[src/rtl/data_buffer_arbiter_if.sv]
// rtl/data_buffer_arbiter_if.sv - request, buffer and status signal bundle for data_buffer_arbiter
interface data_buffer_arbiter_if;
  logic       clear;
  logic       ahb_store;
  logic       ahb_get;
  logic [7:0] ahb_wdata;
  logic       rx_transfer_active;
  logic       tx_transfer_active;
  logic       rx_store;
  logic [7:0] rx_wdata;
  logic       tx_get;
  logic [6:0] buffer_occupancy;
  logic [7:0] buf_rdata;
  logic       buf_write;
  logic       buf_read;
  logic       buf_flush;
  logic [7:0] buf_wdata;
  logic       ahb_ack;
  logic       rx_ack;
  logic       tx_ack;
  logic [7:0] ahb_rdata;
  logic [7:0] tx_rdata;
  logic       rd_valid_ahb;
  logic       rd_valid_tx;
  logic       overflow;
  logic       underflow;
  logic [1:0] owner;

  modport slave (
    input  clear, ahb_store, ahb_get, ahb_wdata, rx_transfer_active, tx_transfer_active,
           rx_store, rx_wdata, tx_get, buffer_occupancy, buf_rdata,
    output buf_write, buf_read, buf_flush, buf_wdata, ahb_ack, rx_ack, tx_ack,
           ahb_rdata, tx_rdata, rd_valid_ahb, rd_valid_tx, overflow, underflow, owner
  );

  modport master (
    output clear, ahb_store, ahb_get, ahb_wdata, rx_transfer_active, tx_transfer_active,
           rx_store, rx_wdata, tx_get, buffer_occupancy, buf_rdata,
    input  buf_write, buf_read, buf_flush, buf_wdata, ahb_ack, rx_ack, tx_ack,
           ahb_rdata, tx_rdata, rd_valid_ahb, rd_valid_tx, overflow, underflow, owner
  );
endinterface

[src/rtl/data_buffer_arbiter.sv]
// rtl/data_buffer_arbiter.sv - arbitrates AHB and USB access to a 64-byte data buffer
// Optional sticky overflow/underflow flags are enabled by defining ARB_ERROR_FLAGS_EN.
module data_buffer_arbiter (
  input logic                  clk,
  input logic                  n_rst,
  data_buffer_arbiter_if.slave bus
);
  typedef enum logic [1:0] {
    ST_IDLE  = 2'd0,
    ST_AHB   = 2'd1,
    ST_USB   = 2'd2,
    ST_FLUSH = 2'd3
  } state_t;

  state_t     r_state, w_state_nxt;
  logic       r_clear_pend, w_clear_pend_nxt;
  logic       w_usb_active, w_full, w_empty;
  logic       w_serve_usb, w_flush;
  logic       w_ahb_ack, w_rx_ack, w_tx_ack;
  logic       w_is_wr, w_is_rd, w_rd_for_ahb;
  logic [7:0] w_wdata;

  logic       r_buf_write, r_buf_read, r_buf_flush;
  logic [7:0] r_buf_wdata;
  logic       r_ahb_ack, r_rx_ack, r_tx_ack;
  logic       r_rd_ahb_s1, r_rd_tx_s1, r_rd_drop_s1;
  logic       r_rd_valid_ahb, r_rd_valid_tx, r_rd_drop_s2;
  logic [7:0] r_ahb_rdata, r_tx_rdata;
  logic [7:0] w_rd_byte, w_ahb_rdata, w_tx_rdata;

  assign w_usb_active = bus.rx_transfer_active | bus.tx_transfer_active;
  assign w_full       = (bus.buffer_occupancy >= 7'd64);
  assign w_empty      = (bus.buffer_occupancy == 7'd0);

  always_ff @(posedge clk or negedge n_rst) begin
    if (!n_rst) begin
      r_state      <= ST_IDLE;
      r_clear_pend <= 1'b0;
    end else begin
      r_state      <= w_state_nxt;
      r_clear_pend <= w_clear_pend_nxt;
    end
  end

  always_comb begin
    w_state_nxt      = r_state;
    w_clear_pend_nxt = r_clear_pend;
    w_serve_usb      = 1'b0;
    w_flush          = 1'b0;
    w_ahb_ack        = 1'b0;
    w_rx_ack         = 1'b0;
    w_tx_ack         = 1'b0;
    w_is_wr          = 1'b0;
    w_is_rd          = 1'b0;
    w_rd_for_ahb     = 1'b0;
    w_wdata          = 8'h00;
    case (r_state)
      ST_IDLE: begin
        // USB wins over everything; a clear arriving alongside it waits in the latch
        if (w_usb_active) begin
          w_state_nxt      = ST_USB;
          w_clear_pend_nxt = r_clear_pend | bus.clear;
          w_serve_usb      = 1'b1;
        end else if (bus.clear || r_clear_pend) begin
          w_state_nxt      = ST_FLUSH;
          w_clear_pend_nxt = 1'b0;
          w_flush          = 1'b1;
        end else if (bus.ahb_store) begin
          w_state_nxt = ST_AHB;
          w_ahb_ack   = 1'b1;
          w_is_wr     = 1'b1;
          w_wdata     = bus.ahb_wdata;
        end else if (bus.ahb_get) begin
          w_state_nxt  = ST_AHB;
          w_ahb_ack    = 1'b1;
          w_is_rd      = 1'b1;
          w_rd_for_ahb = 1'b1;
        end
      end
      ST_AHB: begin
        w_state_nxt      = ST_IDLE;
        w_clear_pend_nxt = r_clear_pend | bus.clear;
      end
      ST_USB: begin
        w_serve_usb      = 1'b1;
        w_clear_pend_nxt = r_clear_pend | bus.clear;
        if (!w_usb_active) w_state_nxt = ST_IDLE;
      end
      ST_FLUSH: w_state_nxt = ST_IDLE;
      default:  w_state_nxt = ST_IDLE;
    endcase
    if (w_serve_usb) begin
      if (bus.rx_store) begin
        w_rx_ack = 1'b1;
        w_is_wr  = 1'b1;
        w_wdata  = bus.rx_wdata;
      end else if (bus.tx_get) begin
        w_tx_ack = 1'b1;
        w_is_rd  = 1'b1;
      end
    end
  end

  always_ff @(posedge clk or negedge n_rst) begin
    if (!n_rst) begin
      r_buf_write    <= 1'b0;
      r_buf_read     <= 1'b0;
      r_buf_flush    <= 1'b0;
      r_buf_wdata    <= 8'h00;
      r_ahb_ack      <= 1'b0;
      r_rx_ack       <= 1'b0;
      r_tx_ack       <= 1'b0;
      r_rd_ahb_s1    <= 1'b0;
      r_rd_tx_s1     <= 1'b0;
      r_rd_drop_s1   <= 1'b0;
      r_rd_valid_ahb <= 1'b0;
      r_rd_valid_tx  <= 1'b0;
      r_rd_drop_s2   <= 1'b0;
      r_ahb_rdata    <= 8'h00;
      r_tx_rdata     <= 8'h00;
    end else begin
      r_buf_write <= w_is_wr & ~w_full;
      r_buf_read  <= w_is_rd & ~w_empty;
      r_buf_flush <= w_flush;
      if (w_is_wr && !w_full) r_buf_wdata <= w_wdata;
      r_ahb_ack      <= w_ahb_ack;
      r_rx_ack       <= w_rx_ack;
      r_tx_ack       <= w_tx_ack;
      r_rd_ahb_s1    <= w_rd_for_ahb;
      r_rd_tx_s1     <= w_tx_ack;
      r_rd_drop_s1   <= w_is_rd & w_empty;
      r_rd_valid_ahb <= r_rd_ahb_s1;
      r_rd_valid_tx  <= r_rd_tx_s1;
      r_rd_drop_s2   <= r_rd_drop_s1;
      if (r_rd_valid_ahb) r_ahb_rdata <= w_ahb_rdata;
      if (r_rd_valid_tx)  r_tx_rdata  <= w_tx_rdata;
    end
  end

  // buf_rdata arrives the cycle after buf_read, so it is passed straight through and held afterwards
  assign w_rd_byte   = r_rd_drop_s2 ? 8'h00 : bus.buf_rdata;
  assign w_ahb_rdata = r_rd_valid_ahb ? w_rd_byte : r_ahb_rdata;
  assign w_tx_rdata  = r_rd_valid_tx  ? w_rd_byte : r_tx_rdata;

`ifdef ARB_ERROR_FLAGS_EN
  logic r_overflow, r_underflow;

  always_ff @(posedge clk or negedge n_rst) begin
    if (!n_rst) begin
      r_overflow  <= 1'b0;
      r_underflow <= 1'b0;
    end else if (w_flush) begin
      r_overflow  <= 1'b0;
      r_underflow <= 1'b0;
    end else begin
      if (w_is_wr && w_full)  r_overflow  <= 1'b1;
      if (w_is_rd && w_empty) r_underflow <= 1'b1;
    end
  end

  assign bus.overflow  = r_overflow;
  assign bus.underflow = r_underflow;
`else
  assign bus.overflow  = 1'b0;
  assign bus.underflow = 1'b0;
`endif

  assign bus.buf_write    = r_buf_write;
  assign bus.buf_read     = r_buf_read;
  assign bus.buf_flush    = r_buf_flush;
  assign bus.buf_wdata    = r_buf_wdata;
  assign bus.ahb_ack      = r_ahb_ack;
  assign bus.rx_ack       = r_rx_ack;
  assign bus.tx_ack       = r_tx_ack;
  assign bus.ahb_rdata    = w_ahb_rdata;
  assign bus.tx_rdata     = w_tx_rdata;
  assign bus.rd_valid_ahb = r_rd_valid_ahb;
  assign bus.rd_valid_tx  = r_rd_valid_tx;
  assign bus.owner        = r_state;
endmodule

[src/flat_wrapper.sv]
// flat-port wrapper written by rule: the top's interface ports become plain ports
module data_buffer_arbiter_flat 
  (clk, n_rst, bus_clear, bus_ahb_store, bus_ahb_get, bus_ahb_wdata, bus_rx_transfer_active, bus_tx_transfer_active, bus_rx_store, bus_rx_wdata, bus_tx_get, bus_buffer_occupancy, bus_buf_rdata, bus_buf_write, bus_buf_read, bus_buf_flush, bus_buf_wdata, bus_ahb_ack, bus_rx_ack, bus_tx_ack, bus_ahb_rdata, bus_tx_rdata, bus_rd_valid_ahb, bus_rd_valid_tx, bus_overflow, bus_underflow, bus_owner);
  data_buffer_arbiter_if bus_i ();
  input logic clk;
  input logic n_rst;
  input wire logic [$bits(bus_i.clear)-1:0] bus_clear;
  input wire logic [$bits(bus_i.ahb_store)-1:0] bus_ahb_store;
  input wire logic [$bits(bus_i.ahb_get)-1:0] bus_ahb_get;
  input wire logic [$bits(bus_i.ahb_wdata)-1:0] bus_ahb_wdata;
  input wire logic [$bits(bus_i.rx_transfer_active)-1:0] bus_rx_transfer_active;
  input wire logic [$bits(bus_i.tx_transfer_active)-1:0] bus_tx_transfer_active;
  input wire logic [$bits(bus_i.rx_store)-1:0] bus_rx_store;
  input wire logic [$bits(bus_i.rx_wdata)-1:0] bus_rx_wdata;
  input wire logic [$bits(bus_i.tx_get)-1:0] bus_tx_get;
  input wire logic [$bits(bus_i.buffer_occupancy)-1:0] bus_buffer_occupancy;
  input wire logic [$bits(bus_i.buf_rdata)-1:0] bus_buf_rdata;
  output wire logic [$bits(bus_i.buf_write)-1:0] bus_buf_write;
  output wire logic [$bits(bus_i.buf_read)-1:0] bus_buf_read;
  output wire logic [$bits(bus_i.buf_flush)-1:0] bus_buf_flush;
  output wire logic [$bits(bus_i.buf_wdata)-1:0] bus_buf_wdata;
  output wire logic [$bits(bus_i.ahb_ack)-1:0] bus_ahb_ack;
  output wire logic [$bits(bus_i.rx_ack)-1:0] bus_rx_ack;
  output wire logic [$bits(bus_i.tx_ack)-1:0] bus_tx_ack;
  output wire logic [$bits(bus_i.ahb_rdata)-1:0] bus_ahb_rdata;
  output wire logic [$bits(bus_i.tx_rdata)-1:0] bus_tx_rdata;
  output wire logic [$bits(bus_i.rd_valid_ahb)-1:0] bus_rd_valid_ahb;
  output wire logic [$bits(bus_i.rd_valid_tx)-1:0] bus_rd_valid_tx;
  output wire logic [$bits(bus_i.overflow)-1:0] bus_overflow;
  output wire logic [$bits(bus_i.underflow)-1:0] bus_underflow;
  output wire logic [$bits(bus_i.owner)-1:0] bus_owner;
  assign bus_i.clear = bus_clear;
  assign bus_i.ahb_store = bus_ahb_store;
  assign bus_i.ahb_get = bus_ahb_get;
  assign bus_i.ahb_wdata = bus_ahb_wdata;
  assign bus_i.rx_transfer_active = bus_rx_transfer_active;
  assign bus_i.tx_transfer_active = bus_tx_transfer_active;
  assign bus_i.rx_store = bus_rx_store;
  assign bus_i.rx_wdata = bus_rx_wdata;
  assign bus_i.tx_get = bus_tx_get;
  assign bus_i.buffer_occupancy = bus_buffer_occupancy;
  assign bus_i.buf_rdata = bus_buf_rdata;
  assign bus_buf_write = bus_i.buf_write;
  assign bus_buf_read = bus_i.buf_read;
  assign bus_buf_flush = bus_i.buf_flush;
  assign bus_buf_wdata = bus_i.buf_wdata;
  assign bus_ahb_ack = bus_i.ahb_ack;
  assign bus_rx_ack = bus_i.rx_ack;
  assign bus_tx_ack = bus_i.tx_ack;
  assign bus_ahb_rdata = bus_i.ahb_rdata;
  assign bus_tx_rdata = bus_i.tx_rdata;
  assign bus_rd_valid_ahb = bus_i.rd_valid_ahb;
  assign bus_rd_valid_tx = bus_i.rd_valid_tx;
  assign bus_overflow = bus_i.overflow;
  assign bus_underflow = bus_i.underflow;
  assign bus_owner = bus_i.owner;
  data_buffer_arbiter u_core (.clk(clk), .n_rst(n_rst), .bus(bus_i));
endmodule
[config.mk]
export PLATFORM = ihp-sg13g2
export DESIGN_NAME = data_buffer_arbiter_flat
export DESIGN_NICKNAME = d
export VERILOG_FILES = /design/src/rtl/data_buffer_arbiter_if.sv /design/src/rtl/data_buffer_arbiter.sv /design/src/flat_wrapper.sv
export SDC_FILE = /design/constraint.sdc
export NUM_CORES = 1
export LEC_CHECK = 0
export BUFFER_PORTS_ARGS = -buffer_cell sg13g2_buf_2
export CAP_MARGIN = 25
export CORE_ASPECT_RATIO = 1.25
export CORE_MARGIN = 20
export CORE_UTILIZATION = 44
export DETAILED_ROUTE_END_ITERATION = 8
export PLACE_DENSITY = 0.85
export SYNTH_ARGS = -nofsm -noshare
export SYNTH_HDL_FRONTEND = slang
export SYNTH_SLANG_ARGS = --single-unit
[constraint.sdc]
create_clock -name clk -period 0.9 [get_ports clk]
set_input_delay 0.045 -clock clk [delete_from_list [all_inputs] [get_ports clk]]
set_output_delay 0.045 -clock clk [all_outputs]
set_load 0.005 [all_outputs]
==> results of run 1 <==
==> tightest hold or removal path, cell delays in order <==
cell and delay (ns):
buf_2 0.05, a22oi_1 0.05, o21ai_1 0.04
==> cell families (layout without fill, tap and decap cells) <==
kind of cell / count (synthesis) / after routing / share of synthesized area (%)
buffers and inverters: 22 / 134 / 4.90
flip-flops: 38 / 38 / 59.8
other: 1 / 2 / 0.233
AO/OA/AOI/OAI: 22 / 22 / 7.05
AND/OR/NAND/NOR: 28 / 28 / 9.33
multiplexers: 32 / 32 / 18.7
==> Yosys cell counts, drive strengths merged <==
cell / instances / area, µm²
nand2: 3 / 21.8
and4: 2 / 29.0
tielo: 1 / 7.26
nor2: 6 / 43.5
nor2b: 8 / 72.6
buf: 7 / 70.8
nand3: 1 / 9.07
a21oi: 3 / 32.7
mux2: 32 / 581
dfrbpq: 38 / 1860
inv: 15 / 81.6
nor3: 2 / 25.4
nor4: 5 / 76.2
o21ai: 11 / 99.8
a22oi: 8 / 86.8
or3: 1 / 12.7
==> flip-flops by register name, summed over array words and instances (netlist names), 2 cells and up <==
signal and flops:
u_core.bus.owner 2, u_core.bus.buf_wdata 8, u_core.r_tx_rdata 8, u_core.r_ahb_rdata 8
==> stage by stage <==
stage | std cells | setup TNS (ns) | setup WS, ns | total power [mW] | hold WS [ns]
after global placement | 224 | 0 | 0.0143 | 2.99 | 0.185
after global routing | 256 | -0.565 | -0.0731 | 3.97 | 0.00683
after floorplan | 144 | 0 | 0.0169 | 2.73 | 0.106
after CTS | 244 | -0.338 | -0.0362 | 3.84 | 0.000843
after detailed placement | 224 | -0.415 | -0.0703 | 3.00 | 0.184
final | 256 | -0.0827 | -0.0332 | 3.84 | 0.0134
==> cell type report <==
cell class | instances | area share, %
clock buffer | 14 | 3.84
clock inverter | 2 | 0.251
inverter | 15 | 1.88
multi-input combinational | 82 | 26.1
sequential | 38 | 43.1
tie | 2 | 0.334
timing repair buffer | 103 | 24.5
==> what timing repair did <==
item	CTS	global route
endpoints found under the setup margin	26	26
setup buffers	0	9
gates resized for setup	6	18
pin swaps	8	6
endpoints found under the hold margin	3	4
hold buffers	4	3
==> power groups by stage <==
stage / sequential [mW] / combinational [mW] / clock [mW]
global route: 2.53 / 0.535 / 0.904
floorplan: 2.54 / 0.192 / 0
detailed placement: 2.55 / 0.458 / 0
finish: 2.53 / 0.497 / 0.816
global placement: 2.54 / 0.452 / 0
CTS: 2.52 / 0.471 / 0.843
==> worst max path at each step <==
| stage | startpoint | to | slack (ns) | cells after the start |
|---|---|---|---|---|
| 2_1_floorplan | u_core.bus.owner[0]$_DFFE_PN0P_ | u_core.bus.buf_wdata[0]$_DFFE_PN0P_ | 0.02 | 5 |
| 3_3_place_gp | u_core.bus.owner[0]$_DFFE_PN0P_ | u_core.bus.buf_wdata[0]$_DFFE_PN0P_ | 0.01 | 4 |
| 3_5_place_dp | u_core.bus.owner[0]$_DFFE_PN0P_ | u_core.bus.buf_wdata[4]$_DFFE_PN0P_ | -0.07 | 4 |
| 4_1_cts | u_core.bus.owner[0]$_DFFE_PN0P_ | u_core.bus.buf_wdata[4]$_DFFE_PN0P_ | -0.04 | 4 |
| 5_1_grt | u_core.bus.owner[0]$_DFFE_PN0P_ | u_core.bus.buf_wdata[4]$_DFFE_PN0P_ | -0.07 | 4 |
| 6_report | u_core.bus.owner[0]$_DFFE_PN0P_ | u_core.bus.buf_wdata[4]$_DFFE_PN0P_ | -0.03 | 4 |
==> layer usage <==
metal,vias up,wire (µm)
Metal3,37,3390
Metal5,-,0
Metal4,0,175
Metal1,747,-
Metal2,677,3280
==> reports/qor.csv, run 1 <==
stage,metric,value,unit
setup_path,worst-path fanout max,8,
placed_design,Post-Place Cell Area,0.00388,mm²
power,Sw Ratio,16.4,%
routing,total number of vias,1461,
setup_path,reg2reg path depth,4,
setup_path,Reg2Reg Setup Slack,-0.03,ns
power,Pleak,189,nW
power,Clk pwr share,21.3,%
run,max-cap viol count,0,
routing,Vias/cell,5.71,
grt,initial antenna violation count,0,
setup_path,crit path launch type,flop,
hold_path,hold_sp,bus_ahb_wdata[0],
power,sequential power share,65.8,%
setup_path,critical path's slowest cell,and4_2,
placed_design,Port-buffer cells,73,
setup_path,cell family with most CP delay,simple AND/OR/NAND/NOR gates,
hold_path,Worst Hold Endpoint,u_core.bus.buf_wdata[0]$_DFFE_PN0P_,
outcome,failing checks,negative setup slack,
power,Comb pwr share,12.9,%
setup_path,RR Startpoint,u_core.bus.owner[0]$_DFFE_PN0P_,
setup_path,worst setup path class,reg2reg,
clock_tree,CTS Buffer Depth,2,
sta,Max Freq,1.07,GHz
setup_path,WP buf/inv,0,
layout,Area Growth Syn to Fin,39.6,%
sta,Tcrit/Tclk final,104,%
clock_tree,CTS tree,built,
layout,post-route core utilization,63.9,%
hold_path,Min-Delay Path Class,in2reg,
floorplan,Chip Width,115,µm
layout,ANT cells,0,
sta,Clock Skew,0.00579,ns
sta,final hold violations,0,
floorplan,Tapcell Cnt,0,
routing,drt pass-1 iters,4,
sta,Final Max Tran Viols,0,
layout,fill count,320,
setup_path,Max stage delay on crit path,0.29,ns
synthesis,cell area after synthesis,0.00311,mm²
clock_tree,Inserted Clock Buffers,9,
layout,multi-input logic area,0.00114,mm²
floorplan,row cnt,24,
floorplan,die height,134,µm
clock_tree,Num Clock Sinks,38,
clock_tree,H-tree levels,3,
grt,grt ovf,0,
sta,worst slew pin tran,0.229,ns
synthesis,"flops & latches, synth",38,
sta,Relative slew margins,90.9,%
sta,RSZ-0062 raised after global routing,yes,
synthesis,Gate Count Post-Synth,143,
outcome,outcome,"complete, but fails checks",
grt,Metal3 Usage GRT,10.4,%
layout,"commonest non-fill, non-tap cell in the layout",buf_2,
layout,Reg area,0.00187,mm²
synthesis,syn_area_per_cell,21.8,µm²
placed_design,Placer Congestion,0.603,
sta,max-fanout violation count,0,
clock_tree,worst skew pair latency,0.22,ns
routing,DRT iter0 DRCs,85,
clock_tree,clock slew at reported path FFs,0.04,ns
layout,final net count,291,
synthesis,sequential area share after synthesis,59.8,%
routing,Routed WL per cell,26.7,µm
floorplan,I/O pin cnt,76,
grt,largest net degree at the start of global routing,9,
floorplan,Placeable Area,0.00679,mm²
setup_path,capture point of the worst reg-to-reg path,u_core.bus.buf_wdata[4]$_DFFE_PN0P_,
layout,design area,0.00434,mm²
grt,grt peak-use layer,Metal2,
grt,Metal2 Track Usage GR,14.0,%
hold_path,worst hold path depth,3,
setup_path,CP Data Arrival Time,1.03,ns
power,Pint,3.21,mW
grt,Total Routing Usage GR,5.98,%
power,VDD IR max,6.64,mV
routing,number of nets with antenna violations after routing,0,
routing,Detailed Route WL,6840,µm
setup_path,cells along the critical path,"nor4_2, and4_2, a22oi_1, o21ai_1",
power,PwrDens,884,mW/mm²
placed_design,DP HPWL,5050,µm
setup_path,Required @ worst endpoint,1.00,ns
setup_path,Worst Setup End Kind,flop,
sta,Setup WS post-layout,-0.0332,ns
floorplan,die area,0.0154,mm²
grt,first-pass GRT wire length,9690,µm
sta,Final Setup Violations,7,
grt,grt Metal4 use,0,%
power,switching power total,631,µW
synthesis,Syn. warnings,1,
routing,DRC,0,
clock_tree,clock root buffer,buf_4,
grt,vias in the first global route,1481,
layout,share of layout cells above drive strength 1,43.8,%
floorplan,starting density of the core,45.8,%
layout,most frequent cells in the layout,"buf_2, dfrbpq_1, mux2_1",
sta,Tmin final,0.933,ns
synthesis,post-synth cell types,21,
No activity file was read; power rests on OpenSTA's default activity.
==> run 2, diff against run 1 <==
--- a/config.mk
+++ b/config.mk
@@ -12,6 +12,7 @@
 export CORE_UTILIZATION = 44
 export DETAILED_ROUTE_END_ITERATION = 8
 export PLACE_DENSITY = 0.85
+export SKIP_LAST_GASP = 1
 export SYNTH_ARGS = -nofsm -noshare
 export SYNTH_HDL_FRONTEND = slang
 export SYNTH_SLANG_ARGS = --single-unit
==> reports/qor.csv, run 2 (synthesis results as in run 1) <==
stage,metric,value,unit
outcome,outcome,"complete, but fails checks",
outcome,failing checks,negative setup slack,
sta,Final Setup Violations,7,
clock_tree,Inserted Clock Buffers,9,
setup_path,CP Data Arrival Time,1.03,ns
routing,Vias/cell,5.72,
power,VDD IR max,6.67,mV
routing,Detailed Route WL,6920,µm
routing,wire length on Metal2,3360,µm
floorplan,die area,0.0154,mm²
setup_path,WP buf/inv,0,
layout,post-route core utilization,63.8,%
setup_path,RR Startpoint,u_core.bus.owner[0]$_DFFE_PN0P_,
power,PwrDens,886,mW/mm²
clock_tree,CTS Buffer Depth,2,
sta,final hold violations,0,
layout,ANT cells,0,
floorplan,row cnt,24,
routing,total number of vias,1465,
grt,vias in the first global route,1481,
clock_tree,CTS tree,built,
layout,final net count,291,
sta,Max Freq,1.07,GHz
sta,Tmin final,0.933,ns
clock_tree,H-tree levels,3,
grt,grt ovf,0,
setup_path,worst-path fanout max,8,
run,max-cap viol count,0,
routing,DRT iter0 DRCs,76,
layout,"commonest non-fill, non-tap cell in the layout",buf_2,
sta,Tcrit/Tclk final,104,%
grt,initial antenna violation count,0,
sta,worst slew pin tran,0.229,ns
setup_path,critical path's slowest cell,and4_2,
grt,largest net degree at the start of global routing,9,
sta,Hold Slack,0.0123,ns
hold_path,Min-Delay Path Class,in2reg,
layout,share of layout cells above drive strength 1,43.8,%
layout,Non-Filler Instances,256,
setup_path,CP startpoint,u_core.bus.owner[0]$_DFFE_PN0P_,
clock_tree,Num Clock Sinks,38,
setup_path,cell family with most CP delay,simple AND/OR/NAND/NOR gates,
grt,Total Routing Usage GR,5.98,%
setup_path,cells along the critical path,"nor4_2, and4_2, a22oi_1, o21ai_1",
sta,Setup WS post-layout,-0.0332,ns
setup_path,Max stage delay on crit path,0.29,ns
sta,max-fanout violation count,0,
routing,DRC,0,
hold_path,hold_sp,bus_ahb_wdata[0],
placed_design,# placed instances,224,
layout,most frequent cells in the layout,"buf_2, dfrbpq_1, mux2_1",
clock_tree,clock slew at reported path FFs,0.04,ns
floorplan,starting density of the core,45.8,%
setup_path,crit path launch type,flop,
placed_design,Placer Congestion,0.603,
clock_tree,worst skew pair latency,0.23,ns
routing,Routed WL per cell,27.0,µm
floorplan,Placeable Area,0.00679,mm²
setup_path,Required @ worst endpoint,1.00,ns
power,Pleak,189,nW
grt,first-pass GRT wire length,9690,µm
routing,top sig layer,Metal4,
floorplan,die height,134,µm
routing,drt pass-1 iters,4,
sta,Clock Skew,0.00568,ns
setup_path,worst setup path class,reg2reg,
sta,RSZ-0062 raised after global routing,yes,
placed_design,DP HPWL,5050,µm
clock_tree,clock root buffer,buf_4,
routing,Routed Metal3 length,3400,µm
setup_path,Worst Setup End Kind,flop,
floorplan,Tapcell Cnt,0,
layout,Area Growth Syn to Fin,39.3,%
sta,Relative slew margins,90.9,%
floorplan,I/O pin cnt,76,
placed_design,Port-buffer cells,73,
sta,Final Max Tran Viols,0,
floorplan,Chip Width,115,µm
routing,number of nets with antenna violations after routing,0,
routing,wire length on Metal4,166,µm
run 2: cell count changes in the layout (fill, tap and decap cells not counted):
cell and delta:
buf_4 +1, buf_8 -1
run 2: cell type report:
cell class / count / area, µm²
tie: 2 / 14.5
timing repair buffer: 103 / 1050
multi-input combinational: 82 / 1140
clock buffer: 14 / 167
clock inverter: 2 / 10.9
inverter: 15 / 81.6
fill: 319 / 2460
sequential: 38 / 1870
run 2: report_power, final:
part           internal, mW  switching (mW)  total [mW]
clock network         0.435           0.383       0.818
registers              2.47          0.0532        2.53
logic                 0.297           0.199       0.495
run 2: path summary, 6_finish.rpt:
| kind | endpoint | slack [ns] | depth (start not counted) |
|---|---|---|---|
| worst max register to register | u_core.bus.buf_wdata[4]$_DFFE_PN0P_ | -0.03 | 4 |
| max in group asynchronous | u_core.bus.owner[0]$_DFFE_PN0P_ | 0.15 | 4 |
| worst max-delay path | u_core.bus.buf_wdata[4]$_DFFE_PN0P_ | -0.03 | 4 |
| worst min register to register | u_core.bus.rd_valid_ahb$_DFF_PN0_ | 0.19 | 0 |
| worst min-delay path | u_core.bus.buf_wdata[0]$_DFFE_PN0P_ | 0.01 | 3 |
| min in group asynchronous | u_core.bus.buf_write$_DFF_PN0_ | 0.40 | 2 |
run 2: metrics by stage:
| stage | power, mW | area, µm² | setup WS (ns) | TNS [ns] |
|---|---|---|---|---|
| 6_report | 3.84 | 4330 | -0.0332 | -0.0828 |
| 5_1_grt | 3.97 | 4330 | -0.0731 | -0.608 |
| 4_1_cts | 3.84 | 4140 | -0.0362 | -0.338 |
| 3_5_place_dp | 3.00 | 3880 | -0.0703 | -0.415 |
| 3_3_place_gp | 2.99 | 3880 | 0.0143 | 0 |
| 2_1_floorplan | 2.73 | 3120 | 0.0169 | 0 |
run 2: timing repair:
item / 4_1_cts / 5_1_grt
setup endpoints to repair: 26 / 26
hold buffers: 4 / 3
hold endpoints to repair: 3 / 4
pin swaps: 8 / 6
cloned: 0 / 0
gates resized for setup: 6 / 17
setup buffers: 0 / 9
run 2: worst register-to-register path: cells and delay by family, from the launching register on:
kind	cells	stage delay (ns)
DFF	1	0.19
and+or+nand+nor	2	0.46
AOI/OAI and AO/OA	2	0.16
run 2: layer usage:
metal,vias to the layer above,GRT usage [%]
Metal1,748,-
Metal5,-,0
Metal4,0,0
Metal2,683,14.0
Metal3,34,10.4
==> run 3, diff against run 2 <==
--- a/config.mk
+++ b/config.mk
@@ -5,13 +5,13 @@
 export SDC_FILE = /design/constraint.sdc
 export NUM_CORES = 1
 export LEC_CHECK = 0
-export BUFFER_PORTS_ARGS = -buffer_cell sg13g2_buf_2
 export CAP_MARGIN = 25
 export CORE_ASPECT_RATIO = 1.25
 export CORE_MARGIN = 20
-export CORE_UTILIZATION = 44
+export CORE_UTILIZATION = 47
 export DETAILED_ROUTE_END_ITERATION = 8
-export PLACE_DENSITY = 0.85
+export DONT_BUFFER_PORTS = 1
+export PLACE_DENSITY = 0.75
 export SKIP_LAST_GASP = 1
 export SYNTH_ARGS = -nofsm -noshare
 export SYNTH_HDL_FRONTEND = slang
==> reports/qor.csv, run 3 (synthesis results as in run 1) <==
stage,metric,value,unit
outcome,outcome,"complete, but fails checks",
outcome,failing checks,"max-fanout violations, negative setup slack",
routing,Detailed Route WL,7440,µm
sta,Tcrit/Tclk final,101,%
floorplan,starting density of the core,49.4,%
sta,Clock Skew,0.00579,ns
placed_design,pre-CTS WS,-0.0387,ns
sta,Setup WS post-layout,-0.00795,ns
setup_path,worst setup path class,reg2reg,
routing,DRT iter0 DRCs,86,
clock_tree,Inserted Clock Buffers,9,
setup_path,crit path launch type,flop,
layout,"commonest non-fill, non-tap cell in the layout",dfrbpq_1,
routing,DRC,0,
setup_path,CP Data Arrival Time,1.00,ns
layout,final net count,233,
floorplan,Placeable Area,0.00630,mm²
floorplan,Chip Width,113,µm
sta,max-fanout violation count,1,
floorplan,die height,131,µm
floorplan,die area,0.0148,mm²
layout,most frequent cells in the layout,"dfrbpq_1, mux2_1, dlygate4sd3_1",
sta,Hold Slack,0.0372,ns
sta,Final Setup Violations,1,
placed_design,Placer Congestion,0.611,
sta,worst slew pin tran,0.237,ns
sta,final hold violations,0,
routing,total number of vias,1316,
setup_path,Worst Setup End Kind,flop,
setup_path,worst-path fanout max,8,
clock_tree,worst skew pair latency,0.22,ns
grt,initial antenna violation count,0,
placed_design,Port-buffer cells,0,
placed_design,DP HPWL,4720,µm
power,Pleak,183,nW
power,PwrDens,951,mW/mm²
clock_tree,H-tree levels,3,
setup_path,capture point of the worst reg-to-reg path,u_core.bus.buf_wdata[5]$_DFFE_PN0P_,
hold_path,Min-Delay Path Class,in2async,
floorplan,Tapcell Cnt,0,
floorplan,I/O pin cnt,76,
sta,Relative slew margins,90.6,%
grt,largest net degree at the start of global routing,39,
clock_tree,clock slew at reported path FFs,0.04,ns
routing,number of nets with antenna violations after routing,0,
sta,Tmin final,0.908,ns
clock_tree,clock root buffer,buf_4,
floorplan,row cnt,23,
clock_tree,Num Clock Sinks,38,
routing,Routed WL per cell,37.6,µm
clock_tree,CTS tree,built,
routing,Routed Metal3 length,3020,µm
sta,Max Freq,1.10,GHz
setup_path,Required @ worst endpoint,0.99,ns
routing,Vias/cell,6.65,
grt,vias in the first global route,1321,
setup_path,Reg2Reg Setup Slack,-0.008,ns
grt,grt ovf,0,
setup_path,reg2reg path depth,4,
sta,setup TNS,-0.00795,ns
setup_path,RR Startpoint,u_core.bus.owner[1]$_DFFE_PN0P_,
layout,Area Growth Syn to Fin,26.4,%
layout,share of layout cells above drive strength 1,13.1,%
sta,Final Max Tran Viols,0,
run,max-cap viol count,0,
sta,RSZ-0062 raised after global routing,yes,
routing,wire length on Metal2,4100,µm
clock_tree,CTS Buffer Depth,2,
routing,drt pass-1 iters,4,
grt,Total Routing Usage GR,6.99,%
layout,ANT cells,0,
routing,wire length on Metal4,319,µm
power,VDD IR max,6.90,mV
grt,first-pass GRT wire length,10600,µm
[run 3: cell count changes in the layout (fill, tap and decap cells not counted), moves of 2 or more]
cell,previous run,this run
buf_4,10,12
nor2b_2,8,2
dfrbpq_2,5,2
nor2b_1,0,6
buf_8,6,2
buf_1,18,12
dlygate4sd3_1,7,30
buf_2,76,2
dfrbpq_1,33,36
[run 3: what timing repair did]
action | in CTS | in global routing
setup buffers | 0 | 2
resized for setup | 6 | 4
setup endpoints to repair | 16 | 25
endpoints found under the hold margin | 54 | 38
pin swaps | 4 | 8
hold buffers | 30 | 1
[run 3: worst max-delay path by stage]
stage	depth (start not counted)	to	startpoint
floorplan	5	u_core.bus.buf_wdata[0]$_DFFE_PN0P_	u_core.bus.owner[0]$_DFFE_PN0P_
global placement	4	u_core.bus.buf_wdata[1]$_DFFE_PN0P_	u_core.bus.owner[0]$_DFFE_PN0P_
detailed placement	4	u_core.bus.buf_wdata[3]$_DFFE_PN0P_	u_core.bus.owner[0]$_DFFE_PN0P_
CTS	4	u_core.bus.buf_wdata[2]$_DFFE_PN0P_	u_core.bus.owner[0]$_DFFE_PN0P_
global route	4	u_core.bus.buf_wdata[6]$_DFFE_PN0P_	u_core.bus.owner[1]$_DFFE_PN0P_
finish	4	u_core.bus.buf_wdata[5]$_DFFE_PN0P_	u_core.bus.owner[1]$_DFFE_PN0P_
[run 3: layout make-up]
class | instances | area (µm²)
flip-flops and latches | 38 | 1870
clock buffers | 14 | 167
tie cells | 2 | 14.5
inverters | 15 | 81.6
fillers | 280 | 2370
multi-input cells | 82 | 1100
clock inverters | 2 | 10.9
repair buffers | 45 | 695
[run 3: worst max-delay path, cell delays in order (launching register included)]
cell and delay (ns):
dfrbpq_1 0.21, nor4_2 0.13, and4_2 0.28, a22oi_1 0.10, o21ai_1 0.06
[run 3: metrics by stage]
step	utilization [%]	area (µm²)	total power, mW	cells
2_1_floorplan	-	3120	2.73	144
3_3_place_gp	50.2	3170	2.80	149
3_5_place_dp	50.2	3170	2.82	149
4_1_cts	61.2	3850	3.72	195
5_1_grt	62.4	3930	3.86	198
6_report	62.4	3930	3.74	198
[run 3: power breakdown]
| part | switching [mW] | internal [mW] | total (mW) |
|---|---|---|---|
| combinational | 0.153 | 0.221 | 0.374 |
| clock | 0.383 | 0.435 | 0.818 |
| sequential | 0.0774 | 2.47 | 2.55 |
[run 3: routing by layer]
layer | track usage (%) | vias up | share of wire (%)
Metal1 | - | 630 | -
Metal2 | 19.1 | 644 | 55
Metal3 | 9.60 | 42 | 41
Metal4 | 0.351 | 0 | 4.3
Metal5 | 0 | - | 0
